The PDK used here is ASAP7 with modified .lib files: the timing, capacitance and power values were changed, while the .lef, .gds and wire RC files are unchanged. All results below are for the modified .lib, and differ from what the original PDK gives.

`config.mk`:
```
export PLATFORM = asap7
export DESIGN_NAME = code_sequencer
export DESIGN_NICKNAME = d
export VERILOG_FILES = /design/src/rtl/code_sequencer.sv
export SDC_FILE = /design/constraint.sdc
export NUM_CORES = 1
export LEC_CHECK = 0
export ABC_AREA = 0
export BUFFER_PORTS_ARGS = -buffer_cell BUFx4_ASAP7_75t_R
export CAP_MARGIN = 10
export CORE_ASPECT_RATIO = 1.25
export CORE_MARGIN = 1.5
export CORE_UTILIZATION = 45
export CORNER = WC
export CTS_CLUSTER_SIZE = 40
export DETAILED_ROUTE_END_ITERATION = 7
export HOLD_SLACK_MARGIN = 12.0
export PLACE_DENSITY = 0.6
export SKIP_LAST_GASP = 1
export SLEW_MARGIN = 20
export SYNTH_ARGS = -nofsm -noshare
export SYNTH_HDL_FRONTEND = slang
export SYNTH_SLANG_ARGS = --single-unit
export WC_NLDM_LIB_FILES = /design/modified/asap7sc7p5t_AO_RVT_SS_nldm_211120.lib /design/modified/asap7sc7p5t_INVBUF_RVT_SS_nldm_220122.lib /design/modified/asap7sc7p5t_OA_RVT_SS_nldm_211120.lib /design/modified/asap7sc7p5t_SIMPLE_RVT_SS_nldm_211120.lib /design/modified/asap7sc7p5t_SEQ_RVT_SS_nldm_220123.lib
```
`constraint.sdc`:
```
# times in ps, capacitances in fF
create_clock -name clk -period 1290 [get_ports clk]
set_clock_uncertainty 10 [all_clocks]
set_input_delay 129 -clock clk [delete_from_list [all_inputs] [get_ports clk]]
set_output_delay 129 -clock clk [all_outputs]
set_load 1 [all_outputs]
```
`src/rtl/code_sequencer.sv`:
```
// Switch/button driven 4-bit code sequencer: synchronizes and debounces raw
// inputs, then runs a MANUAL / AUTO / STEP mode FSM that drives a registered code.
module code_sequencer #(
    parameter int unsigned DEB_CYCLES  = 1000000,
    parameter int unsigned TICK_CYCLES = 50000000
) (
    input  logic       clk,
    input  logic       rst,
    input  logic [3:0] SW,
    input  logic       BTNC,
    input  logic       BTNU,
    output logic [3:0] code,
    output logic [1:0] mode,
    output logic       tick
);

    typedef enum logic [1:0] {
        MANUAL = 2'b00,
        AUTO   = 2'b01,
        STEP   = 2'b10
    } state_t;

    localparam int unsigned DW = $clog2(DEB_CYCLES);
    localparam int unsigned PW = $clog2(TICK_CYCLES);
    localparam logic [DW-1:0] DEB_LAST  = DW'(DEB_CYCLES - 1);
    localparam logic [PW-1:0] TICK_LAST = PW'(TICK_CYCLES - 1);

    // Input bit map: [3:0] SW, [4] BTNC, [5] BTNU
    logic [5:0]    raw;
    logic [5:0]    sync1;
    logic [5:0]    sync2;
    logic [5:0]    deb;
    logic [DW-1:0] deb_cnt [6];
    logic [1:0]    btn_q;
    logic          pulse_c;
    logic          pulse_u;
    logic [PW-1:0] presc;
    state_t        state;

    assign raw = {BTNU, BTNC, SW};

    always_ff @(posedge clk or posedge rst) begin
        if (rst) begin
            sync1 <= '0;
            sync2 <= '0;
        end else begin
            sync1 <= raw;
            sync2 <= sync1;
        end
    end

    always_ff @(posedge clk or posedge rst) begin
        if (rst) begin
            deb <= '0;
            for (int unsigned i = 0; i < 6; i++) begin
                deb_cnt[i] <= '0;
            end
        end else begin
            for (int unsigned i = 0; i < 6; i++) begin
                if (sync2[i] == deb[i]) begin
                    deb_cnt[i] <= '0;
                end else if (deb_cnt[i] == DEB_LAST) begin
                    deb[i]     <= sync2[i];
                    deb_cnt[i] <= '0;
                end else begin
                    deb_cnt[i] <= deb_cnt[i] + DW'(1);
                end
            end
        end
    end

    always_ff @(posedge clk or posedge rst) begin
        if (rst) begin
            btn_q <= '0;
        end else begin
            btn_q <= deb[5:4];
        end
    end

    assign pulse_c = deb[4] & ~btn_q[0];
    assign pulse_u = deb[5] & ~btn_q[1];

    // A mode change takes priority over any step or tick in the same cycle.
    always_ff @(posedge clk or posedge rst) begin
        if (rst) begin
            state <= MANUAL;
            code  <= '0;
            tick  <= 1'b0;
            presc <= '0;
        end else begin
            tick <= 1'b0;
            if (pulse_c) begin
                presc <= '0;
                case (state)
                    MANUAL:  state <= AUTO;
                    AUTO:    state <= STEP;
                    default: state <= MANUAL;
                endcase
            end else begin
                case (state)
                    MANUAL: begin
                        code  <= deb[3:0];
                        presc <= '0;
                    end
                    AUTO: begin
                        if (presc == TICK_LAST) begin
                            presc <= '0;
                            code  <= code + 4'd1;
                            tick  <= 1'b1;
                        end else begin
                            presc <= presc + PW'(1);
                        end
                    end
                    STEP: begin
                        presc <= '0;
                        if (pulse_u) begin
                            code <= code + 4'd1;
                        end
                    end
                    default: begin
                        state <= MANUAL;
                        presc <= '0;
                    end
                endcase
            end
        end
    end

    assign mode = state;

endmodule
```
`asap7_excerpts/config.mk`:
```
# From asap7/config.mk (excerpt)
# A value set with ?= is a default, which the design's own settings replace.
export DONT_USE_CELLS          = *x1p*_ASAP7* *xp*_ASAP7*
export DONT_USE_CELLS          += SDF* ICG*
export MIN_ROUTING_LAYER       ?= M2
export MIN_CLK_ROUTING_LAYER   ?= M4
export MAX_ROUTING_LAYER       ?= M7
```
`asap7_excerpts/tech.lef`:
```
# From asap7/lef/asap7_tech_1x_201209.lef (excerpt)
LAYER M2
  TYPE ROUTING ;
  DIRECTION HORIZONTAL ;
  WIDTH 0.018 ;
  PITCH 0.045 0.036 ;
END M2
LAYER M3
  TYPE ROUTING ;
  DIRECTION VERTICAL ;
  PITCH 0.036 ;
  WIDTH 0.018 ;
END M3
LAYER M4
  TYPE ROUTING ;
  DIRECTION HORIZONTAL ;
  PITCH 0.048 ;
  WIDTH 0.024 ;
END M4
LAYER M5
  TYPE ROUTING ;
  DIRECTION VERTICAL ;
  PITCH 0.048 ;
  WIDTH 0.024 ;
END M5
LAYER M6
  TYPE ROUTING ;
  DIRECTION HORIZONTAL ;
  PITCH 0.064 ;
  WIDTH 0.032 ;
END M6
LAYER M7
  TYPE ROUTING ;
  DIRECTION VERTICAL ;
  PITCH 0.064 ;
  WIDTH 0.032 ;
  TYPE ROUTING ;
  DIRECTION VERTICAL ;
END M7
# From asap7/lef/asap7sc7p5t_28_R_1x_220121a.lef (excerpt)
SITE asap7sc7p5t
  CLASS CORE ;
  SIZE 0.054 BY 0.270 ;
END asap7sc7p5t
```
`asap7_excerpts/setRC.tcl`:
```
# From asap7/setRC.tcl (excerpt)
# Resistance in kohm and capacitance in fF, per um of wire. Final timing uses extracted values instead.
set_layer_rc -layer M2 -resistance 4.62311E-02 -capacitance 1.84542E-01
set_layer_rc -layer M3 -resistance 3.63251E-02 -capacitance 1.53955E-01
set_layer_rc -layer M4 -resistance 2.03083E-02 -capacitance 1.89434E-01
set_layer_rc -layer M5 -resistance 1.93005E-02 -capacitance 1.71593E-01
set_layer_rc -layer M6 -resistance 1.18619E-02 -capacitance 1.76146E-01
set_layer_rc -layer M7 -resistance 1.25311E-02 -capacitance 1.47030E-01
set_wire_rc -signal -resistance 3.23151E-02 -capacitance 1.73323E-01
set_wire_rc -clock -resistance 5.13971E-02 -capacitance 1.44549E-01
```
`asap7_excerpts/modified/cells.lib`:
```
/* Modified .lib (not the original ASAP7 values) */
/* An excerpt, not the whole library; the values are the modified ones that the flow read. It holds,
   for a selection of cell families, the type with the most total area after synthesis of run 1.
   Some cells of the worst setup path after synthesis of run 1 are included. Some of that path's
   arcs have their delay table, with only the index points near the path's slews and loads. Further
   tables are examples, with their first few index points only. All files have the units and
   conditions of the first. Other cells, attributes and tables are omitted. */
/* /design/modified/asap7sc7p5t_AO_RVT_SS_nldm_211120.lib (modified) */
library (asap7sc7p5t_AO_RVT_SS_nldm_211120) {
  delay_model : table_lookup;
  capacitive_load_unit (1,ff);
  leakage_power_unit : "1pW";
  time_unit : "1ps";
  voltage_unit : "1V";
  nom_voltage : 0.63;
  lu_table_template (delay_template_7x7_x1) {
    variable_1 : input_net_transition;
    variable_2 : total_output_net_capacitance;
  }
  cell (AO32x1_ASAP7_75t_R) {
    area : 0.11664;
    leakage_power () {
      value : 1586.63;
    }
    pin (Y) {
      direction : output;
      function : "(A1 * A2 * A3) + (B1 * B2)";
      max_capacitance : 46.08;
      timing () {
        related_pin : "A1";
        timing_sense : positive_unate;
        timing_type : combinational;
        cell_rise (delay_template_7x7_x1) {
          index_1 ("5, 10, 20");
          index_2 ("0.72, 1.44");
          values ( \
            "33.7213, 39.85", \
            "35.1398, 41.2844", \
            "38.3294, 44.4615" \
          );
        }
      }
    }
    pin (A1) {
      direction : input;
      capacitance : 0.509006;
    }
    pin (A2) {
      direction : input;
      capacitance : 0.417311;
    }
    pin (A3) {
      direction : input;
      capacitance : 0.469958;
    }
    pin (B1) {
      direction : input;
      capacitance : 0.452777;
    }
    pin (B2) {
      direction : input;
      capacitance : 0.406672;
    }
  }
}
/* /design/modified/asap7sc7p5t_INVBUF_RVT_SS_nldm_220122.lib (modified) */
library (asap7sc7p5t_INVBUF_RVT_SS_nldm_211120) {
  lu_table_template (delay_template_7x7_x1) {
    variable_1 : input_net_transition;
    variable_2 : total_output_net_capacitance;
  }
  cell (BUFx2_ASAP7_75t_R) {
    area : 0.0729;
    leakage_power () {
      value : 1753.89;
    }
    pin (Y) {
      direction : output;
      function : "A";
      max_capacitance : 92.16;
    }
    pin (A) {
      direction : input;
      capacitance : 0.562215;
    }
  }
  cell (BUFx3_ASAP7_75t_R) {
    area : 0.08748;
    pin (Y) {
      direction : output;
      function : "A";
      max_capacitance : 92.16;
      timing () {
        related_pin : "A";
        timing_sense : positive_unate;
        timing_type : combinational;
        cell_fall (delay_template_7x7_x1) {
          index_1 ("20, 40, 80");
          index_2 ("1.44, 2.88, 5.76, 11.52");
          values ( \
            "34.5994, 38.4977, 45, 56.5008", \
            "42.5951, 46.4638, 52.9905, 64.4866", \
            "54.779, 59.0187, 65.8312, 77.5841" \
          );
        }
      }
    }
    pin (A) {
      direction : input;
      capacitance : 0.652355;
    }
  }
  cell (INVx1_ASAP7_75t_R) {
    area : 0.04374;
    leakage_power () {
      value : 374.794;
    }
    pin (Y) {
      direction : output;
      function : "!A";
      max_capacitance : 46.08;
      timing () {
        related_pin : "A";
        timing_sense : negative_unate;
        timing_type : combinational;
        cell_rise (delay_template_7x7_x1) {
          index_1 ("5, 10");
          index_2 ("0.72, 1.44");
          values ( \
            "10.1348, 14.9158", \
            "11.9396, 16.7536" \
          );
        }
      }
    }
    pin (A) {
      direction : input;
      capacitance : 0.810272;
    }
  }
}
/* /design/modified/asap7sc7p5t_OA_RVT_SS_nldm_211120.lib (modified) */
library (asap7sc7p5t_OA_RVT_SS_nldm_211120) {
  lu_table_template (delay_template_7x7_x1) {
    variable_1 : input_net_transition;
    variable_2 : total_output_net_capacitance;
  }
  cell (OAI21x1_ASAP7_75t_R) {
    area : 0.11664;
    leakage_power () {
      value : 1985.58;
    }
    pin (Y) {
      direction : output;
      function : "(!A1 * !A2) + (!B)";
      max_capacitance : 46.08;
      timing () {
        related_pin : "A2";
        timing_sense : negative_unate;
        timing_type : combinational;
        cell_rise (delay_template_7x7_x1) {
          index_1 ("40, 80");
          index_2 ("0.72, 1.44");
          values ( \
            "36.8256, 45.2306", \
            "45.6381, 56.239" \
          );
        }
      }
    }
    pin (A1) {
      direction : input;
      capacitance : 1.48067;
    }
    pin (A2) {
      direction : input;
      capacitance : 1.25909;
    }
    pin (B) {
      direction : input;
      capacitance : 1.68129;
    }
  }
}
/* /design/modified/asap7sc7p5t_SIMPLE_RVT_SS_nldm_211120.lib (modified) */
library (asap7sc7p5t_SIMPLE_RVT_SS_nldm_211120) {
  lu_table_template (delay_template_7x7_x1) {
    variable_1 : input_net_transition;
    variable_2 : total_output_net_capacitance;
  }
  power_lut_template (power_template_7x7_x1) {
    variable_1 : input_transition_time;
    variable_2 : total_output_net_capacitance;
  }
  cell (AND3x1_ASAP7_75t_R) {
    area : 0.08748;
    leakage_power () {
      value : 784.056;
    }
    pin (Y) {
      direction : output;
      function : "(A * B * C)";
      max_capacitance : 46.08;
      timing () {
        related_pin : "A";
        timing_sense : positive_unate;
        timing_type : combinational;
        cell_rise (delay_template_7x7_x1) {
          index_1 ("5, 10, 20");
          index_2 ("0.72, 1.44, 2.88");
          values ( \
            "33.9811, 40.1628, 50.8871", \
            "35.2638, 41.4091, 52.164", \
            "38.204, 44.3673, 55.1147" \
          );
        }
      }
      internal_power () {
        related_pin : "C";
        rise_power (power_template_7x7_x1) {
          index_1 ("5, 10, 20");
          index_2 ("0.72, 1.44, 2.88");
          values ( \
            "0.0484626, 0.0502635, 0.0521152", \
            "0.047306, 0.0490669, 0.0509168", \
            "0.045695, 0.0473444, 0.0491545" \
          );
        }
      }
    }
    pin (A) {
      direction : input;
      capacitance : 0.784595;
    }
    pin (B) {
      direction : input;
      capacitance : 0.73092;
    }
    pin (C) {
      direction : input;
      capacitance : 0.72979;
    }
  }
  cell (NAND2x1_ASAP7_75t_R) {
    area : 0.08748;
    leakage_power () {
      value : 693.532;
    }
    pin (Y) {
      direction : output;
      function : "(!A) + (!B)";
      max_capacitance : 46.08;
      timing () {
        related_pin : "A";
        timing_sense : negative_unate;
        timing_type : combinational;
        cell_rise (delay_template_7x7_x1) {
          index_1 ("5, 10");
          index_2 ("0.72, 1.44, 2.88");
          values ( \
            "17.0587, 22.4678, 33.058", \
            "18.9325, 24.388, 35.0222" \
          );
        }
      }
      internal_power () {
        related_pin : "B";
        rise_power (power_template_7x7_x1) {
          index_1 ("5, 10");
          index_2 ("0.72, 1.44");
          values ( \
            "0.106835, 0.110177", \
            "0.102448, 0.106632" \
          );
        }
      }
    }
    pin (A) {
      direction : input;
      capacitance : 1.21162;
    }
    pin (B) {
      direction : input;
      capacitance : 1.21102;
    }
  }
  cell (NOR2x1_ASAP7_75t_R) {
    area : 0.08748;
    leakage_power () {
      value : 662.74;
    }
    pin (Y) {
      direction : output;
      function : "(!A * !B)";
      max_capacitance : 46.08;
      timing () {
        related_pin : "A";
        timing_sense : negative_unate;
        timing_type : combinational;
        cell_rise (delay_template_7x7_x1) {
          index_1 ("5, 10, 20");
          index_2 ("0.72, 1.44, 2.88");
          values ( \
            "16.7336, 22.3138, 33.3522", \
            "18.6922, 24.3137, 35.3975", \
            "22.0826, 27.7462, 38.8974" \
          );
        }
      }
    }
    pin (A) {
      direction : input;
      capacitance : 0.987215;
    }
    pin (B) {
      direction : input;
      capacitance : 1.00344;
    }
  }
  cell (OR3x1_ASAP7_75t_R) {
    area : 0.08748;
    leakage_power () {
      value : 1057.53;
    }
    pin (Y) {
      direction : output;
      function : "(A) + (B) + (C)";
      max_capacitance : 46.08;
    }
    pin (A) {
      direction : input;
      capacitance : 0.527212;
    }
    pin (B) {
      direction : input;
      capacitance : 0.490467;
    }
    pin (C) {
      direction : input;
      capacitance : 0.490967;
    }
  }
  cell (OR4x1_ASAP7_75t_R) {
    area : 0.10206;
    pin (Y) {
      direction : output;
      function : "(A) + (B) + (C) + (D)";
      max_capacitance : 46.08;
      timing () {
        related_pin : "A";
        timing_sense : positive_unate;
        timing_type : combinational;
        cell_fall (delay_template_7x7_x1) {
          index_1 ("40, 80, 160, 320");
          index_2 ("2.88, 5.76");
          values ( \
            "75.8279, 93.0523", \
            "86.4775, 103.746", \
            "101.491, 119.356", \
            "123.904, 142.257" \
          );
        }
      }
    }
    pin (A) {
      direction : input;
      capacitance : 0.531828;
    }
    pin (B) {
      direction : input;
      capacitance : 0.489485;
    }
    pin (C) {
      direction : input;
      capacitance : 0.485619;
    }
    pin (D) {
      direction : input;
      capacitance : 0.503948;
    }
  }
  cell (TIEHIx1_ASAP7_75t_R) {
    area : 0.04374;
    leakage_power () {
      value : 0.891531;
    }
    pin (H) {
      direction : output;
      function : "1";
    }
  }
  cell (XOR2x2_ASAP7_75t_R) {
    area : 0.16038;
    leakage_power () {
      value : 2633.22;
    }
    pin (Y) {
      direction : output;
      function : "(A * !B) + (!A * B)";
      max_capacitance : 92.16;
      timing () {
        related_pin : "A";
        timing_sense : positive_unate;
        timing_type : combinational;
        when : "!B";
        cell_rise (delay_template_7x7_x1) {
          index_1 ("5, 10, 20");
          index_2 ("1.44, 2.88");
          values ( \
            "29.8049, 35.3138", \
            "31.1191, 36.6163", \
            "33.383, 38.88" \
          );
        }
      }
    }
    pin (A) {
      direction : input;
      capacitance : 0.965871;
    }
    pin (B) {
      direction : input;
      capacitance : 1.02732;
    }
  }
}
/* /design/modified/asap7sc7p5t_SEQ_RVT_SS_nldm_220123.lib (modified) */
library (asap7sc7p5t_SEQ_RVT_SS_nldm_220123) {
  lu_table_template (delay_template_7x7) {
    variable_1 : input_net_transition;
    variable_2 : total_output_net_capacitance;
  }
  power_lut_template (passive_power_template_7x1) {
    variable_1 : input_transition_time;
  }
  cell (DFFASRHQNx1_ASAP7_75t_R) {
    area : 0.37908;
    leakage_power () {
      value : 1922.11;
    }
    pin (QN) {
      direction : output;
      function : "IQN";
      max_capacitance : 46.08;
      timing () {
        related_pin : "CLK";
        timing_sense : non_unate;
        timing_type : rising_edge;
        cell_fall (delay_template_7x7) {
          index_1 ("5, 10, 20");
          index_2 ("2.88, 5.76, 11.52");
          values ( \
            "175.581, 210.31, 265.516", \
            "178.718, 213.423, 268.69", \
            "184.942, 219.663, 274.895" \
          );
        }
      }
    }
    pin (CLK) {
      direction : input;
      capacitance : 0.433982;
      internal_power () {
        when : "(!D * !RESETN * !SETN * !QN)";
        rise_power (passive_power_template_7x1) {
          index_1 ("5, 10");
          values ( \
            "0.135852, 0.134845" \
          );
        }
      }
    }
    pin (D) {
      direction : input;
      capacitance : 0.527811;
    }
    pin (RESETN) {
      direction : input;
      capacitance : 0.704025;
    }
    pin (SETN) {
      direction : input;
      capacitance : 1.02641;
    }
    ff (IQN,IQNN) {
      clear : "!SETN";
      clocked_on : "CLK";
      next_state : "!D";
      preset : "!RESETN";
    }
  }
}
```
(results with the modified .lib)
### Cells and area after synthesis of run 1, for the excerpt's cell types

Instances and area:

| cell type | number | area of all instances (um^2) |
|---|---|---|
| DFFASRHQNx1 | 173 | 65.581 |
| AND3x1 | 110 | 9.623 |
| NAND2x1 | 94 | 8.223 |
| OR3x1 | 59 | 5.161 |
| XOR2x2 | 32 | 5.132 |
| OR4x1 | 39 | 3.980 |
| OAI21x1 | 31 | 3.616 |
| INVx1 | 43 | 1.881 |
| NOR2x1 | 18 | 1.575 |
| BUFx2 | 16 | 1.166 |
| BUFx3 | 6 | 0.525 |
| AO32x1 | 4 | 0.467 |
| TIEHIx1 | 1 | 0.044 |
| types not in the excerpt (20) | 142 | 14.536 |
| total | 768 | 121.510 |

### Worst setup path after synthesis of run 1, arc by arc

OpenSTA, ideal clock, no wires.

| launch | value |
|---|---|
| path type | register to register |
| clock arrival at the launching flip-flop | 0.0 ps |

Arc by arc:

| cell type | pins | edges | input slew (ps) | fanout | load (fF) | cell delay (ps) |
|---|---|---|---|---|---|---|
| DFFASRHQNx1 | CLK -> QN | rise -> fall | 0.0 | 6 | 4.57 | 192.9 |
| OR4x1 | A -> Y | fall -> fall | 128.3 | 5 | 3.36 | 98.5 |
| OR5x1 | D -> Y | fall -> fall | 52.5 | 1 | 0.65 | 79.3 |
| BUFx3 | A -> Y | fall -> fall | 27.5 | 7 | 4.37 | 44.9 |
| OR4x1 | C -> Y | fall -> fall | 25.5 | 3 | 2.99 | 79.0 |
| OAI21x1 | A2 -> Y | fall -> rise | 48.9 | 1 | 0.53 | 36.4 |
| OA211x2 | B -> Y | rise -> rise | 63.7 | 1 | 0.53 | 78.7 |

| at the end point | value |
|---|---|
| arrival time | 609.6 ps |
| required time | 1215.4 ps |
| setup slack | 605.7 ps |

(results with the modified .lib)
==> impl_metrics.ini, run 1 <==
[logic_synthesis]
avgSynthCellArea_sq_um = 0.158
synth.area.top_cells = DFFASRHQNx1 (54%), AND3x1 (7.9%), NAND2x1 (6.8%)
synthesis.area_sq_um = 122
yosysWarnings = 1
synth_seq_cells = 173
synth_largest_area_cell = DFFASRHQNx1
synth.distinct_cells = 33
yosys.area.top_type_share_pct = 54.0
synth_seq_area_share_pct = 54.0
syn-instance-count = 768

[layout]
post-route-util_pct = 53.1
num-nets-final = 977
areaGrowthSynthToFinish_pct = 15.8
antenna_cells = 0
final_layout_size_suffix_gt1_share_pct = 19.8

[drt]
drc = 0
drt_iter0_drc = 165
via_per_inst = 6.71
ant_nets = 0
vias = 7486
wirelength_mm = 1.87
routedWlPerCell_um = 1.68
dr.pass1.iters = 4

[timing]
setup_viol = 0
min_period_ps = 709
tns_ps = 0
max_slew_margin_pct = 32.1
finalMaxSlewViolations = 0
finalCritPeriodShare_pct = 55.0
worst_pin_slew_ps = 217
hold_violations = 0
max_freq_mhz = 1410
rsz0062_at_grt = false

[setup_path]
arrival_ps = 800
cpPeakStageDelay_ps = 217
end_kind = flip-flop
critPathSlowestCell = DFFASRHQNx1
crit_type = reg -> reg
critPathMaxFanout = 7
rr_worst_depth = 5
worst_setup_path_start_kind = flip-flop
worst_ep_required_time_ps = 1381
crit_top_cell = OR4x1
crit_chain = OR4x1 > OR5x1 > OR4x1 > OAI21x1 > OA211x2

[floorplan]
io_pins = 15
die_y_um = 21.4
coreArea_sq_um = 265
rows = 67
start_util_pct = 45.9
die_area_sq_um = 378
die_width_um = 17.7

[clock_network]
cts_tree = done
cts.sink_count = 173
clk_pin_slew_ps = 32
cts_setup_buffers = 0
cts_root_buf = BUFx4
clk_latency_ps = 156
cts.htree.levels = 4
ctsLongestPathBuffers = 2
cts_buffers = 17
cts_resized = 0
cts_hold_buf = 13

[global_route]
use_m4_pct = 1.61
m3_usage_pct = 12.2
grt_pass1_vias = 6965
track_usage_pct = 6.07
grt_pass1_wl_mm = 3.15
overflow = 0
grt_max_degree = 121
top_usage_layer = M2
use_m2_pct = 14.3

[placed_design]
numPortBuffers = 14
globalplace.congestion = 0.541
dp_hpwl_mm = 1.26

[power]
p_leak_nw = 956
pwr-share-clk_pct = 64.2
power_frac_seq_pct = 28.8
comb_power_share_pct = 7.1
ir_worst_vdd_v = 0.000602
internal_power_w = 0.000108
p_sw_w = 0.0000598
switching_share_pct = 35.5
power_density_mw_per_mm2 = 1200

[min_path]
hold_path_class = in -> reg
hold_path_depth = 3

[outcome]
status = finished clean

[flow_run]
cap_violations = 0
[per-layer routing]
layer	share of wire, %	wire length (um)
M2	43	799
M3	51	951
M4	5.2	97
M5	1.3	25
M6	0	0
M7	0	0
[worst max-delay path: cells and delay by family (launching register included)]
family	cells	cell delay [ps]
AO/OA/AOI/OAI	2	119
flip-flops	1	217
AND/OR/NAND/NOR	3	307
[per-stage QoR]
step,worst slack (ps),area [sq um],hold WS (ps),instances,total power [W]
2_1_floorplan,266,129,87.1,940,0.0000590
3_3_place_gp,597,133,106,1065,0.0000605
3_5_place_dp,589,133,109,1065,0.0000605
4_1_cts,583,140,13.8,1110,0.000170
5_1_grt,565,141,12.2,1116,0.000176
6_report,581,141,22.7,1116,0.000169
[logic make-up (layout without fill, tap and decap cells)]
logic type                count (synthesis)  after routing  share of synthesized area, %
and+or+nand+nor                         431            431                          32.3
AOI/OAI and AO/OA                        60             60                          5.69
xor gates and xnor gates                 36             36                          4.75
buffers and inverters                    67            109                          3.28
other                                     1            173                        0.0360
DFF                                     173            173                          54.0
[flip-flops by register name, indices dropped and copies added (netlist names)]
signal	count
btn_q	2
code	4
deb	6
deb_cnt	120
mode	2
presc	26
sync1	6
sync2	6
tick	1
[cells in the mapped netlist]
master and instances:
XNOR2x2 4, OA211x2 5, AOI21x1 3, AND4x2 2
OR2x2 38, BUFx12f 1, OR3x1 59, OR3x2 1
OA21x2 7, DFFASRHQNx1 173, OR4x1 39, NOR3x1 1
NAND2x1 94, AND2x2 36, BUFx2 16, INVx1 43
AND3x1 110, BUFx6f 1, AO221x1 3, NOR2x2 1
AND4x1 15, AND5x1 1, OAI21x1 31, TIEHIx1 1
AO32x1 4, AOI211x1 1, AO21x1 5, AO22x1 1
BUFx3 6, OR5x1 15, NOR2x1 18, AND2x4 1
XOR2x2 32
[placed cells by master (no fill, tap or decap), drive strengths merged]
cell / instances
AO22: 1
XOR2: 32
NOR2: 19
AND5: 1
AND2: 37
OR5: 15
AO21: 5
INV: 51
AOI21: 3
BUF: 58
DFFASRHQN: 173
AOI211: 1
OA21: 7
AND3: 110
OR4: 39
OR3: 60
NAND2: 94
OR2: 38
AO32: 4
OA211: 5
XNOR2: 4
NOR3: 1
AND4: 17
OAI21: 31
AO221: 3
TIEHI: 173
[path summary, 6_finish.rpt]
check	from	to	slack (ps)
max in group asynchronous	rst	presc[16]	909
min reg2reg	sync1[0]	sync2[0]	99
min in group asynchronous	rst	deb_cnt[62]	40
min	SW[2]	sync1[2]	23
max	deb_cnt[80]	deb_cnt[98]	581
max reg2reg	deb_cnt[80]	deb_cnt[98]	581
[area by class of cell]
cell class	count	area, sq um
Fill cell	1369	124
Sequential cell	173	65.6
Multi-Input combinational cell	527	51.9
Tie cell	173	7.57
Clock buffer	24	5.37
Tap cell	134	3.91
Timing Repair Buffer	34	3.75
Inverter	43	1.92
Clock inverter	8	0.685
[power by group through the flow]
stage / Sequential (W) / Combinational, W / Clock, W
2_1_floorplan: 0.0000496 / 0.00000935 / 0
3_3_place_gp: 0.0000498 / 0.0000107 / 0
3_5_place_dp: 0.0000498 / 0.0000107 / 0
4_1_cts: 0.0000485 / 0.0000112 / 0.000110
5_1_grt: 0.0000486 / 0.0000129 / 0.000114
6_report: 0.0000485 / 0.0000120 / 0.000108
Power figures use the tool's default switching activity.
==> run 2: changes to the inputs <==
--- a/config.mk
+++ b/config.mk
@@ -15,7 +15,7 @@
 export CTS_CLUSTER_SIZE = 40
 export DETAILED_ROUTE_END_ITERATION = 7
 export HOLD_SLACK_MARGIN = 12.0
-export PLACE_DENSITY = 0.6
+export PLACE_DENSITY = 0.62
 export SKIP_LAST_GASP = 1
 export SLEW_MARGIN = 20
 export SYNTH_ARGS = -nofsm -noshare
==> constraint.sdc (replaced) <==
# times in ps, capacitances in fF
create_clock -name clk -period 630 [get_ports clk]
set_clock_uncertainty 10 [all_clocks]
set_input_delay 63 -clock clk [delete_from_list [all_inputs] [get_ports clk]]
set_output_delay 63 -clock clk [all_outputs]
set_load 1 [all_outputs]
(results with the modified .lib)
==> run 2 against run 1 <==
  * Die area is the same
  * Clock-buffer cell count shrank 1
  * Worst setup slack worse by 570 ps
  * Flip-flop and latch count unchanged
  * Largest power group unchanged
==> impl_metrics.ini, run 2 (synthesis gave the netlist of run 1 again) <==
[drt]
wl_m4_um = 104
drt_iter0_drc = 177
wl_m3_mm = 1.07
vias = 7903
via_per_inst = 6.47
drc = 0
dr.pass1.iters = 4
wirelength_mm = 1.98
routedWlPerCell_um = 1.62
ant_nets = 0
wl_m2_um = 778

[placed_design]
globalplace.congestion = 0.532
dp_hpwl_mm = 1.39
numPortBuffers = 14
placed_cells_incl_taps = 1158

[global_route]
grt_pass1_wl_mm = 3.35
overflow = 0
grt_pass1_vias = 7606
grt_max_degree = 84
track_usage_pct = 6.51

[layout]
seq_area_sq_um = 65.6
final_cells = 1221
fillers = 1456
largest_reg_flops = 120
largest_register = deb_cnt
multiInputGateArea_sq_um = 51.9
post-route-util_pct = 55.6
antenna_cells = 0
final_cell_mix = DFFASRHQNx1 (173), TIEHIx1 (173), BUFx2 (123)
areaGrowthSynthToFinish_pct = 21.1
num-nets-final = 1082
final_layout_size_suffix_gt1_share_pct = 27.6
top_regs = deb_cnt (120), presc (26)

[setup_path]
crit_type = reg -> reg
worst_setup_path_start_kind = flip-flop
end_kind = flip-flop
critPathSlowestCell = DFFASRHQNx1
critPathMaxFanout = 4
cpPeakStageDelay_ps = 190
crit_chain = OR4x1 > OR3x1 > OR5x1 > OAI21x1 > OA211x2
arrival_ps = 703
worst_ep_required_time_ps = 718

[timing]
finalMaxSlewViolations = 0
max_slew_margin_pct = 39.6
worst_pin_slew_ps = 193
max_freq_mhz = 1620
finalCritPeriodShare_pct = 97.7
rsz0062_at_grt = false
setup_viol = 0
hold_violations = 0
min_period_ps = 615

[floorplan]
die_y_um = 21.4
coreArea_sq_um = 265
die_width_um = 17.7
start_util_pct = 45.9
die_area_sq_um = 378
rows = 67
io_pins = 15

[clock_network]
ctsLongestPathBuffers = 2
cts.htree.levels = 4
cts.sink_count = 173
clk_latency_ps = 154
cts_tree = done
cts_buffers = 17
cts_root_buf = BUFx4
clk_pin_slew_ps = 29

[power]
ir_worst_vdd_v = 0.00129
power_density_mw_per_mm2 = 2210
p_leak_nw = 1070

[outcome]
status = finished clean

[flow_run]
cap_violations = 0

[min_path]
hold_path_class = in -> reg
## run 2: report_power, final
group	leakage (nW)	switching, W	internal (W)
sequential	155	0.00000230	0.0000949
clock	94.9	0.0000978	0.000103
combinational	815	0.0000197	0.00000730
total	1070	0.000120	0.000205
## run 2: final timing paths
check | start | endpoint | slack (ps) | cells past startpoint
max in group asynchronous | rst | deb_cnt[105] | 450 | 6
hold / removal | SW[1] | sync1[1] | 24 | 5
hold reg to reg | sync1[5] | sync2[5] | 105 | 1
min in group asynchronous | rst | deb_cnt[13] | 37 | 6
setup / recovery | deb_cnt[24] | deb_cnt[38] | 15 | 5
setup reg to reg | deb_cnt[24] | deb_cnt[38] | 15 | 5
## run 2: what timing repair did
action	CTS	global route
hold endpoints to repair	89	3
setup buffers	0	0
hold buffers	28	3
endpoints found under the setup margin	0	1
## run 2: critical path, delay by kind of cell, from the launching register on
kind / cells / cell delay (ps)
AOI/OAI and AO/OA: 2 / 117
DFF: 1 / 190
and+or+nand+nor: 3 / 243
## run 2: stage by stage
stage	setup WS [ps]	power (W)	setup TNS (ps)	area (sq um)	hold slack [ps]
detailed placement	15.6	0.000125	0	139	67.2
global placement	20.6	0.000125	0	139	67.1
global route	0.565	0.000340	0	147	13.7
floorplan	-46.7	0.000120	-443	129	21.1
finish	14.6	0.000326	0	147	24.1
CTS	13.4	0.000330	0	147	14.9
## run 2: layout make-up
class                   count  area share (%)
multi-input cells         527            35.3
repair buffers            139            7.37
well taps                 134            2.66
tie cells                 173            5.14
clock buffers              23            3.17
inverters                  43            1.33
clock inverters             9           0.456
flip-flops and latches    173            44.6
## run 2: per-layer routing
| metal | global-route usage [%] | part of all wire [%] | up-vias |
|---|---|---|---|
| M7 | 0 | 0 | - |
| M6 | 0 | 0 | 0 |
| M5 | 1.59 | 1.6 | 0 |
| M4 | 1.68 | 5.2 | 26 |
| M3 | 14.2 | 54 | 242 |
| M2 | 14.2 | 39 | 4537 |
| M1 | - | - | 3098 |
==> run 3: changes to the inputs <==
--- a/config.mk
+++ b/config.mk
@@ -10,12 +10,12 @@
 export CAP_MARGIN = 10
 export CORE_ASPECT_RATIO = 1.25
 export CORE_MARGIN = 1.5
-export CORE_UTILIZATION = 45
+export CORE_UTILIZATION = 57
 export CORNER = WC
 export CTS_CLUSTER_SIZE = 40
 export DETAILED_ROUTE_END_ITERATION = 7
 export HOLD_SLACK_MARGIN = 12.0
-export PLACE_DENSITY = 0.62
+export PLACE_DENSITY = 0.76
 export SKIP_LAST_GASP = 1
 export SLEW_MARGIN = 20
 export SYNTH_ARGS = -nofsm -noshare
(results with the modified .lib)
==> run 3 against run 2 <==
  * Via count grew 1.1%
  * Sequential power is essentially flat
  * Clock-buffer cell count grew 2
  * Power grew 2.7%
  * Maximum frequency grew 0.62%
  * Critical path depth grew 1
  * Combinational power grew 1%
  * Largest power group unchanged
==> impl_metrics.ini, run 3 (synthesis gave the netlist of run 1 again) <==
[outcome]
status = finished clean

[placed_design]
dpl_worst_slack_ps = 25.7
numPortBuffers = 14
dp_hpwl_mm = 1.36
placed_cells_incl_taps = 1153
globalplace.congestion = 0.563

[setup_path]
critPathMaxFanout = 16
arrival_ps = 736
end_kind = flip-flop
timing.rr.start = presc[2]
worst_ep_required_time_ps = 755
worst_setup_path_start_kind = flip-flop
rr_endpoint = presc[15]
r2r_slack_ps = 18
crit_type = reg -> reg
rr_worst_depth = 6

[timing]
rsz0062_at_grt = false
setup_viol = 0
setup_ws_ps = 18.4
worst_pin_slew_ps = 174
finalMaxSlewViolations = 0
max_freq_mhz = 1640
max_slew_margin_pct = 45.6
hold_violations = 0
tns_ps = 0
min_period_ps = 612
finalCritPeriodShare_pct = 97.1

[power]
p_sw_w = 0.000120
power_frac_seq_pct = 29.0
comb_power_share_pct = 8.4
power_density_mw_per_mm2 = 2270
internal_power_w = 0.000214
switching_share_pct = 35.8
p_leak_nw = 1080
pwr-share-clk_pct = 62.6
ir_worst_vdd_v = 0.00129

[floorplan]
die_area_sq_um = 310
io_pins = 15
die_y_um = 19.3
rows = 60
die_width_um = 16.1
coreArea_sq_um = 211
start_util_pct = 57.6

[global_route]
overflow = 0
grt_max_degree = 53
grt_pass1_vias = 7700
track_usage_pct = 7.99
grt_pass1_wl_mm = 3.36

[layout]
final_cell_mix = DFFASRHQNx1 (173), TIEHIx1 (173), BUFx2 (129)
fillers = 1064
antenna_cells = 0
areaGrowthSynthToFinish_pct = 21.4
largest_register = deb_cnt
num-nets-final = 1088
largest_reg_flops = 120
top_regs = deb_cnt (120), presc (26)
final_layout_size_suffix_gt1_share_pct = 27.9
final_cells = 1213

[drt]
drc = 0
dr.pass1.iters = 4
routedWlPerCell_um = 1.62
via_per_inst = 6.59
wirelength_mm = 1.96
vias = 7993
ant_nets = 0
drt_iter0_drc = 208

[flow_run]
cap_violations = 0

[clock_network]
cts_setup_buffers = 0
cts_root_buf = BUFx4
cts_tree = done
cts_buffers = 17
ctsLongestPathBuffers = 2
clk_latency_ps = 153
cts.htree.levels = 4
clk_pin_slew_ps = 29
cts.sink_count = 173

[min_path]
hold_path_class = in -> async
## run 3: cell types whose count changed in the layout (fill, tap and decap cells not counted), sizes merged
| cell | previous run | this run |
|---|---|---|
| BUF | 162 | 170 |
| INV | 52 | 50 |
## run 3: worst max-delay path, stage by stage, from the launching register on
cell and delay, ps:
DFFASRHQNx1 162, OR5x1 89, BUFx3 52, OR3x1 53, OR3x2 69, AND2x6 59, OA211x2 97
## run 3: cell type report
cell class / count / area (sq um) / share of cell area (%)
Tap cell: 120 / 3.50 / 2.37
Clock inverter: 7 / 0.569 / 0.386
Clock buffer: 25 / 5.12 / 3.47
Inverter: 43 / 1.95 / 1.32
Sequential cell: 173 / 65.6 / 44.5
Multi-Input combinational cell: 527 / 51.9 / 35.2
Tie cell: 173 / 7.57 / 5.13
Timing Repair Buffer: 145 / 11.2 / 7.62
## run 3: how the worst max path moves through the flow
stage,from,end,slack [ps],cells after the start
floorplan,deb_cnt[100],deb_cnt[114],-47,7
global placement,presc[3],presc[15],31,6
detailed placement,presc[2],presc[15],26,6
CTS,presc[2],presc[15],15,6
global route,presc[2],presc[15],4,6
finish,presc[2],presc[15],18,6
## run 3: power groups by stage
stage               clock, W  sequential, W  combinational, W
floorplan                  0       0.000101         0.0000185
global placement           0      0.0000996         0.0000256
detailed placement         0      0.0000996         0.0000257
CTS                 0.000212      0.0000971         0.0000280
global route        0.000220      0.0000972         0.0000304
finish              0.000210      0.0000971         0.0000282
## run 3: per-layer routing
metal / track usage [%] / wire [um] / vias up
M7: 0 / 0 / -
M6: 0 / 0 / 0
M5: 1.76 / 31 / 0
M4: 1.81 / 122 / 28
M3: 18.5 / 1100 / 342
M2: 16.7 / 705 / 4513
M1: - / - / 3110
## run 3: timing repair
item / CTS / global route
hold buffers: 28 / 0
endpoints found under the hold margin: 105 / 0
endpoints found under the setup margin: 0 / 1
## run 3: stage by stage
stage          utilization, %  total power (W)  hold slack, ps  instance area, sq um
6_report                 69.9         0.000335            16.8                   147
5_1_grt                  69.9         0.000348            13.0                   147
4_1_cts                  69.9         0.000337            13.8                   147
3_5_place_dp             66.2         0.000125            67.2                   140
3_3_place_gp             66.2         0.000125            67.0                   140
2_1_floorplan               -         0.000120            21.1                   129
